$ cat config.mk
export PLATFORM = asap7
export DESIGN_NAME = button_debouncer
export DESIGN_NICKNAME = d
export VERILOG_FILES = /design/src/rtl/button_debouncer.sv
export SDC_FILE = /design/constraint.sdc
export NUM_CORES = 1
export LEC_CHECK = 0
export BUFFER_PORTS_ARGS = -buffer_cell BUFx2_ASAP7_75t_R
export CORE_MARGIN = 0.5
export CORE_UTILIZATION = 60
export CORNER = BC
export CTS_CLUSTER_DIAMETER = 5
export DETAILED_ROUTE_END_ITERATION = 16
export GPL_TIMING_DRIVEN = 0
export PLACE_DENSITY = 0.77
export SYNTH_ARGS = -nofsm -noshare
export SYNTH_HDL_FRONTEND = slang
export SYNTH_SLANG_ARGS = --single-unit
$ cat constraint.sdc
# times in ps, capacitances in fF
create_clock -name clk -period 360 [get_ports clk]
set_clock_uncertainty 10 [all_clocks]
set_input_delay 72 -clock clk [delete_from_list [all_inputs] [get_ports clk]]
set_output_delay 72 -clock clk [all_outputs]
set_load 2 [all_outputs]
$ cat src/rtl/button_debouncer.sv
// Two-flop synchronizer plus four-state debounce FSM with press/release strobes.
// Optional long-press strobe is built when BUTTON_DEBOUNCER_LONG_PRESS_EN is defined.
module button_debouncer #(
  parameter int DEBOUNCE_CYCLES   = 250000,
  parameter int LONG_PRESS_CYCLES = 1000000,
  parameter int CNT_W             = 21
) (
  input  logic clk,
  input  logic rst,
  input  logic button_raw,
  output logic button_clean,
  output logic press_pulse,
  output logic release_pulse,
  output logic long_press
);

  typedef enum logic [1:0] {
    S_LOW       = 2'd0,
    S_RISE_WAIT = 2'd1,
    S_HIGH      = 2'd2,
    S_FALL_WAIT = 2'd3
  } state_t;

  localparam logic [CNT_W:0] DEB_LIM = (CNT_W + 1)'(DEBOUNCE_CYCLES);

  state_t           state;
  logic             sync1;
  logic             sync2;
  logic [CNT_W-1:0] count;
  logic [CNT_W:0]   count_inc;
  logic             count_done;

  // One extra bit so the compare can never be fooled by a wrapped increment.
  assign count_inc  = {1'b0, count} + (CNT_W + 1)'(1);
  assign count_done = (count_inc >= DEB_LIM);

  always_ff @(posedge clk) begin
    if (rst) begin
      sync1         <= 1'b0;
      sync2         <= 1'b0;
      state         <= S_LOW;
      count         <= '0;
      button_clean  <= 1'b0;
      press_pulse   <= 1'b0;
      release_pulse <= 1'b0;
    end else begin
      sync1         <= button_raw;
      sync2         <= sync1;
      press_pulse   <= 1'b0;
      release_pulse <= 1'b0;
      case (state)
        S_LOW: begin
          if (sync2) begin
            state <= S_RISE_WAIT;
            count <= CNT_W'(1);
          end else begin
            count <= '0;
          end
        end
        S_RISE_WAIT: begin
          if (!sync2) begin
            state <= S_LOW;
            count <= '0;
          end else if (count_done) begin
            state        <= S_HIGH;
            count        <= '0;
            button_clean <= 1'b1;
            press_pulse  <= 1'b1;
          end else begin
            count <= count_inc[CNT_W-1:0];
          end
        end
        S_HIGH: begin
          if (!sync2) begin
            state <= S_FALL_WAIT;
            count <= CNT_W'(1);
          end else begin
            count <= '0;
          end
        end
        S_FALL_WAIT: begin
          if (sync2) begin
            state <= S_HIGH;
            count <= '0;
          end else if (count_done) begin
            state         <= S_LOW;
            count         <= '0;
            button_clean  <= 1'b0;
            release_pulse <= 1'b1;
          end else begin
            count <= count_inc[CNT_W-1:0];
          end
        end
        default: begin
          state <= S_LOW;
          count <= '0;
        end
      endcase
    end
  end

`ifdef BUTTON_DEBOUNCER_LONG_PRESS_EN
  localparam logic [CNT_W:0] LP_LIM = (CNT_W + 1)'(LONG_PRESS_CYCLES);

  logic [CNT_W-1:0] lp_count;
  logic [CNT_W:0]   lp_inc;
  logic             leaving_high;

  assign lp_inc       = {1'b0, lp_count} + (CNT_W + 1)'(1);
  assign leaving_high = (state == S_FALL_WAIT) && !sync2 && count_done;

  // Saturates at the limit so the strobe fires once per hold.
  always_ff @(posedge clk) begin
    if (rst) begin
      lp_count   <= '0;
      long_press <= 1'b0;
    end else begin
      long_press <= 1'b0;
      if (!button_clean || leaving_high) begin
        lp_count <= '0;
      end else if (lp_inc <= LP_LIM) begin
        lp_count <= lp_inc[CNT_W-1:0];
        if (lp_inc == LP_LIM) begin
          long_press <= 1'b1;
        end
      end
    end
  end
`else
  assign long_press = 1'b0;
`endif

endmodule

==> results.json, run 1 <==
{
  "clock-root-buffer": "BUFx2",
  "ys.flop_type": "DFFHQNx1",
  "r2r_cells": 7,
  "ant_nets": 0,
  "avgSynthCellArea_um2": 0.1447,
  "cpPeakStageDelay_ps": 55,
  "crit_path_max_fanout": 10,
  "layout.nets": 153,
  "synth_seq_cells": 25,
  "finalHoldViolCount": 0,
  "path_cells": "OR5x1, OR4x1, XNOR2x2, AND5x2, OA31x2, BUFx6f, AND3x2",
  "dieWidth_um": 6.809,
  "drt_wl_total_um": 286,
  "vias": 1248,
  "end_kind": "register",
  "critPathRequiredTime_ps": 380,
  "drc": 0,
  "combPwrFrac_pct": 2.1,
  "path_class": "register to register",
  "sequentialPowerShare_pct": 61.2,
  "final_common_cell": "DFFHQNx1",
  "nFillCells": 164,
  "htree_levels": 1,
  "clock_latency_ps": 38,
  "clock-sinks": 25,
  "rows": 21,
  "cts_hold_buf": 0,
  "port_buffers": 5,
  "period_share_pct": 82.72,
  "grt_pass1_wl_um": 489,
  "cts_tree": "built",
  "p_sw_share_pct": 20.53,
  "outcome": "finished clean",
  "cellLeakagePower_nw": 13.58,
  "relSlewSlack_pct": 87.35,
  "slowest_stage": "DFFHQNx1",
  "die_h_um": 6.809,
  "area_delta_synth_final_pct": 10.08,
  "hpwl_um": 206.8,
  "cts_setup_buffers": 0,
  "power.density_mw_per_mm2": 7716,
  "rsz0062_at_grt": "false",
  "pin_count": 7,
  "track_usage_pct": 8.628,
  "wl_per_cell_um": 1.497,
  "die_area_um2": 46.36,
  "initial_utilization_pct": 62.40,
  "layout-drive-gt1-share_pct": 36.91,
  "postLayoutCoreUtil_pct": 68.69,
  "start_kind": "register",
  "arrival_ps": 318,
  "max_freq_ghz": 3.358,
  "yosysSeqAreaShare_pct": 36.00,
  "ys_types": 35,
  "viasPerCell": 6.534,
  "dpl-instance-area_um2": 21.84,
  "cts_resized": 0,
  "hp-class": "register to register",
  "r2r_start": "count[0]",
  "cap_violations": 0,
  "whs_endpoint": "sync2",
  "grt_pass1_vias": 1173,
  "syn_nets": 143,
  "p_int_uw": 136.7,
  "setup_viol": 0,
  "core_area_um2": 32.46,
  "r2r_slack_ps": 62,
  "grt_max_degree": 15,
  "holdPathStages": 1,
  "clkPwrFrac_pct": 36.7,
  "n_antenna_cell": 0,
  "cts_buffers": 3,
  "worst_pin_slew_ps": 40.46,
  "synthCells": 140,
  "synth_warnings": 1,
  "final_cell_area_um2": 22.29,
  "ir_worst_vdd_mv": 5.247,
  "finalSetupTns_ps": 0,
  "drt_iter0_drc": 38,
  "place_ws_ps": 65.76,
  "drtPass1Iterations": 2,
  "place_congestion": 0.5061,
  "slew_viol_final": 0,
  "min_period_ps": 297.8,
  "grt_overflow": 0,
  "async_flop_share_pct": 0,
  "layout_common_cells": "25 x DFFHQNx1, 11 x INVx1, 10 x OR3x1",
  "worst_slack_ps": 62.20,
  "synthesis.area_um2": 20.25,
  "clk_path_buf_depth": 2,
  "path_clk_slew_ps": 33,
  "hold_path_startpoint": "sync1",
  "reg2reg_to": "count[11]",
  "p_sw_uw": 35.31
}
==> power by group through the flow <==
stage / combinational [mW] / clock, mW / sequential (mW)
6_report: 0.00354 / 0.0632 / 0.105
2_1_floorplan: 0.00252 / 0 / 0.109
4_1_cts: 0.00352 / 0.0638 / 0.105
5_1_grt: 0.00373 / 0.0663 / 0.105
3_5_place_dp: 0.00352 / 0 / 0.109
3_3_place_gp: 0.00347 / 0 / 0.109
==> routing by layer <==
layer | track usage (%) | vias to the layer above | wire, um
M2 | 19.75 | 691 | 122
M6 | 0 | 0 | 0
M5 | 2.897 | 0 | 6
M4 | 1.624 | 10 | 10
M7 | 0 | - | 0
M3 | 17.84 | 30 | 147
M1 | - | 517 | -
==> state kept, by name, summed over array words and instances (netlist names) <==
name,flops
count,18
state,2
button_clean,1
press_pulse,1
release_pulse,1
sync1,1
sync2,1
==> synth_stat cells, types with 4 or more instances <==
library cell / n / area share (%)
OA31x2: 5 / 5.4
DFFHQNx1: 25 / 36
AND2x4: 5 / 3.6
NOR2x1: 5 / 2.2
NAND2x1: 7 / 3.0
INVx1: 11 / 2.4
AND3x1: 8 / 3.5
XOR2x2: 5 / 4.0
AND2x2: 4 / 1.7
OR3x1: 10 / 4.3
OR2x2: 6 / 2.6
AND3x2: 5 / 2.5
OR4x1: 6 / 3.0
==> worst max-delay path: cells and delay by family, from the launching register on <==
kind	cells	cell delay, ps
xor+xnor	1	25
buf+inv	1	20
compound gates	1	34
simple gates	4	140
flops	1	55
==> metrics by stage <==
| step | instances | total power [mW] | hold slack (ps) |
|---|---|---|---|
| final | 191 | 0.1720 | 25.50 |
| after floorplan | 140 | 0.1118 | 22.41 |
| after global routing | 191 | 0.1754 | 25.79 |
| after global placement | 187 | 0.1128 | 23.05 |
| after detailed placement | 187 | 0.1129 | 23.39 |
| after CTS | 191 | 0.1726 | 25.21 |
==> area by class of cell <==
class,instances,area [um2],area share [%]
clock buffers,4,0.4520,2.027
repair buffers,5,0.3645,1.635
well taps,42,1.225,5.494
flip-flops and latches,25,7.290,32.70
multi-input cells,98,11.90,53.37
plain buffers,5,0.5395,2.420
tie cells,1,0.04374,0.1962
inverters,11,0.4811,2.158
==> worst max path at each step <==
stage / cells after the start / from / end / slack [ps]
floorplan: 7 / count[0] / count[7] / 82
global placement: 7 / count[0] / count[15] / 66
detailed placement: 7 / count[0] / count[11] / 66
CTS: 7 / count[0] / count[11] / 64
global route: 7 / count[0] / count[11] / 55
finish: 7 / count[0] / count[11] / 62
==> cell families after synthesis <==
kind of cell / count (synthesis) / share of synthesized area (%)
buffers and inverters: 16 / 5.040
AO/OA/AOI/OAI: 21 / 15.62
AND/OR/NAND/NOR: 70 / 37.58
flip-flops: 25 / 36.00
other: 1 / 0.2160
XOR/XNOR: 7 / 5.544
No activity file was read; power rests on OpenSTA's default activity.
==> inputs of run 2 (changes only) <==
- CORE_UTILIZATION: 60 -> 54
- PLACE_DENSITY: 0.77 -> 0.73
- clock period: 360 -> 260 ps (I/O delays scaled with it)
==> results.json, run 2 (same netlist as run 1, synthesis figures left out) <==
{
  "clock_latency_ps": 37,
  "final_cell_area_um2": 24.61,
  "die_h_um": 7.123,
  "start_kind": "register",
  "dieWidth_um": 7.123,
  "htree_levels": 1,
  "top_register": "count",
  "route.m3.wl_um": 185,
  "hp-class": "primary input to register",
  "vias": 1347,
  "critPathTopFamily": "simple AND/OR/NAND/NOR gates",
  "worst_pin_slew_ps": 40.71,
  "core_area_um2": 35.93,
  "rows": 22,
  "cts_hold_buf": 0,
  "viasPerCell": 6.236,
  "slowest_stage": "DFFHQNx2",
  "grt_pass1_wl_um": 563,
  "layout.nets": 176,
  "slew_viol_final": 0,
  "area_delta_synth_final_pct": 21.52,
  "arrival_ps": 282,
  "pin_count": 7,
  "min_period_ps": 263.2,
  "dpl-instance-area_um2": 22.05,
  "r2r_slack_ps": -3,
  "critPathRequiredTime_ps": 279,
  "end_kind": "register",
  "layout_common_cells": "23 x BUFx3, 23 x DFFHQNx1, 11 x INVx1",
  "layout-drive-gt1-share_pct": 48.84,
  "worst_slack_ps": -3.208,
  "drt_iter0_drc": 15,
  "outcome": "finished with violations",
  "cellLeakagePower_nw": 17.08,
  "finalSetupTns_ps": -24.09,
  "cap_violations": 0,
  "ir_worst_vdd_mv": 3.753,
  "drtPass1Iterations": 3,
  "grt_overflow": 0,
  "path_clk_slew_ps": 30,
  "cts_tree": "built",
  "grt_pass1_vias": 1297,
  "max_freq_ghz": 3.799,
  "path_buf_inv": 2,
  "port_buffers": 5,
  "clock-root-buffer": "BUFx2",
  "setup_viol": 13,
  "ant_nets": 0,
  "m2_length_um": 128,
  "power.density_mw_per_mm2": 8761,
  "drc": 0,
  "hpwl_um": 215.3,
  "crit_path_max_fanout": 7,
  "dpl.cell_count": 189,
  "wl_per_cell_um": 1.556,
  "clk_path_buf_depth": 2,
  "n_antenna_cell": 0,
  "die_area_um2": 50.74,
  "rsz0062_at_grt": "true",
  "critical_path.most_common_cell": "BUFx6f",
  "clock-sinks": 25,
  "violations": "negative setup slack",
  "nFillCells": 197,
  "period_share_pct": 101.2,
  "path_class": "register to register",
  "track_usage_pct": 8.984,
  "drt_wl_total_um": 336,
  "place_congestion": 0.4730,
  "m4RoutedLength_um": 18,
  "stdcell_count": 216,
  "cpPeakStageDelay_ps": 46,
  "cts_buffers": 3,
  "largestRegisters": "count: 18 flops, state: 2 flops",
  "initial_utilization_pct": 56.37,
  "largest_reg_flops": 18,
  "finalHoldViolCount": 0,
  "grt_max_degree": 14,
  "relSlewSlack_pct": 87.28,
  "path_cells": "OR5x1, BUFx6f, NOR3x2, OA22x2, AND5x2, OA31x2, BUFx6f, AND3x2"
}
-- run 2: cell type report --
class / count / area, um2 / share of cell area, %
multi-input combinational: 98 / 12.19 / 49.53
tap: 44 / 1.283 / 5.213
inverter: 11 / 0.4811 / 1.955
timing repair buffer: 28 / 2.464 / 10.01
sequential: 25 / 7.319 / 29.74
tie: 1 / 0.04374 / 0.1777
clock buffer: 4 / 0.2916 / 1.185
buffer: 5 / 0.5395 / 2.192
-- run 2: metal layers --
layer | track usage, % | share of wire [%] | up-vias
M2 | 19.25 | 38 | 727
M7 | 0 | 0 | -
M5 | 1.525 | 1.2 | 0
M1 | - | - | 561
M4 | 2.614 | 5.4 | 7
M6 | 0 | 0 | 0
M3 | 19.78 | 55 | 52
-- run 2: through the flow --
stage          setup slack, ps  util, %  hold slack [ps]  power, mW
4_1_cts                 -1.603    66.72            13.55     0.2164
5_1_grt                 -9.929    68.51            12.34     0.2198
3_3_place_gp            -28.71    61.36            22.89     0.1563
6_report                -3.208    68.51            13.71     0.2156
2_1_floorplan           -12.53        -            22.41     0.1549
3_5_place_dp            -29.60    61.36            23.39     0.1564
-- run 2: final timing paths --
kind                                  end      from  cells past startpoint
worst max register to register  count[11]  count[0]                      8
worst min register to register      sync2     sync1                      1
worst min-delay path                sync2       rst                      2
worst max-delay path            count[11]  count[0]                      8
-- run 2: report_power, final --
group	internal [mW]	switching, mW
registers	0.145	0.000764
clock network	0.0207	0.0436
logic	0.00291	0.00284
total	0.168	0.0472
-- run 2: what timing repair did --
item / in CTS / in global routing
setup endpoints to repair: 21 / 21
pin swaps: 6 / 11
cloned: 1 / 0
setup buffers: 17 / 5
gates resized for setup: 4 / 3
==> inputs of run 3 (changes only) <==
- SKIP_LAST_GASP: default -> 1
==> results.json, run 3 (same netlist as run 1, synthesis figures left out) <==
{
  "outcome": "finished with violations",
  "violations": "negative setup slack",
  "end_kind": "register",
  "relSlewSlack_pct": 87.28,
  "worst_slack_ps": -3.208,
  "drtPass1Iterations": 3,
  "core_area_um2": 35.93,
  "clock-sinks": 25,
  "worst_pin_slew_ps": 40.71,
  "layout-drive-gt1-share_pct": 48.84,
  "arrival_ps": 282,
  "cts_buffers": 3,
  "area_delta_synth_final_pct": 21.52,
  "wl_per_cell_um": 1.556,
  "path_class": "register to register",
  "cts_tree": "built",
  "setup_viol": 13,
  "cts_hold_buf": 0,
  "grt_pass1_wl_um": 563,
  "nFillCells": 197,
  "port_buffers": 5,
  "hpwl_um": 215.3,
  "top_register": "count",
  "finalHoldViolCount": 0,
  "largestRegisters": "count: 18 flops, state: 2 flops",
  "dieWidth_um": 7.123,
  "n_antenna_cell": 0,
  "grt_overflow": 0,
  "clock_latency_ps": 37,
  "cellLeakagePower_nw": 17.08,
  "die_area_um2": 50.74,
  "slew_viol_final": 0,
  "start_kind": "register",
  "dpl-instance-area_um2": 22.05,
  "htree_levels": 1,
  "cap_violations": 0,
  "ant_nets": 0,
  "worst_hold_slack_ps": 13.71,
  "place_congestion": 0.4730,
  "rsz0062_at_grt": "true",
  "grt_pass1_vias": 1297,
  "grt_max_degree": 14,
  "vias": 1347,
  "critPathRequiredTime_ps": 279,
  "path_clk_slew_ps": 30,
  "ir_worst_vdd_mv": 3.753,
  "max_freq_ghz": 3.799,
  "drt_wl_total_um": 336,
  "power.density_mw_per_mm2": 8761,
  "layout_common_cells": "23 x BUFx3, 23 x DFFHQNx1, 11 x INVx1",
  "initial_utilization_pct": 56.37,
  "clock-root-buffer": "BUFx2",
  "pin_count": 7,
  "final_cell_area_um2": 24.61,
  "drc": 0,
  "min_period_ps": 263.2,
  "drt_iter0_drc": 15,
  "die_h_um": 7.123,
  "viasPerCell": 6.236,
  "rows": 22,
  "crit_path_max_fanout": 7,
  "r2r_cells": 8,
  "track_usage_pct": 8.984,
  "clk_path_buf_depth": 2,
  "layout.nets": 176,
  "hp-class": "primary input to register",
  "period_share_pct": 101.2,
  "largest_reg_flops": 18,
  "holdPathStages": 2
}
-- run 3: cell counts in the layout (fill, tap and decap cells not counted) --
No cell type changed its count.
-- run 3: through the flow --
| stage | setup slack, ps | power [mW] | util, % | cells | setup TNS, ps |
|---|---|---|---|---|---|
| 5_1_grt | -9.929 | 0.2198 | 68.51 | 216 | -132.5 |
| 3_3_place_gp | -28.71 | 0.1563 | 61.36 | 189 | -359.8 |
| 6_report | -3.208 | 0.2156 | 68.51 | 216 | -24.09 |
| 3_5_place_dp | -29.60 | 0.1564 | 61.36 | 189 | -378.2 |
| 4_1_cts | -1.603 | 0.2164 | 66.72 | 211 | -7.020 |
| 2_1_floorplan | -12.53 | 0.1549 | - | 140 | -103.3 |
-- run 3: worst paths after layout --
kind	from	endpoint	slack, ps
setup / recovery	count[0]	count[11]	-3
hold / removal	rst	sync2	14
setup reg to reg	count[0]	count[11]	-3
hold reg to reg	sync1	sync2	23
-- run 3: layout make-up --
cell class / instances / area, um2 / share of cell area (%)
multi-input cells: 98 / 12.19 / 49.53
tie cells: 1 / 0.04374 / 0.1777
repair buffers: 28 / 2.464 / 10.01
flip-flops and latches: 25 / 7.319 / 29.74
inverters: 11 / 0.4811 / 1.955
plain buffers: 5 / 0.5395 / 2.192
clock buffers: 4 / 0.2916 / 1.185
well taps: 44 / 1.283 / 5.213
-- run 3: critical path, cell delays in order, from the launching register on --
cell      delay (ps)
DFFHQNx2          46
OR5x1             43
BUFx6f            22
NOR3x2            14
OA22x2            19
AND5x2            31
OA31x2            29
BUFx6f            17
AND3x2            20
-- run 3: repair_timing --
item / in CTS / in global routing
gates cloned: 1 / 0
endpoints found under the setup margin: 21 / 21
pin swaps: 6 / 11
resized for setup: 4 / 3
setup buffers: 17 / 5
-- run 3: layer usage --
metal  routed length, um  share of wire (%)  track usage [%]
M2                   128                 38            19.25
M3                   185                 55            19.78
M4                    18                5.4            2.614
M5                     4                1.2            1.525
M6                     0                  0                0
M7                     0                  0                0
-- run 3: report_power, final --
part,internal [mW],switching [mW],leakage (nW)
logic,0.00291,0.00284,12.7
registers,0.145,0.000764,4.21
clock network,0.0207,0.0436,0.174
total,0.168,0.0472,17.1
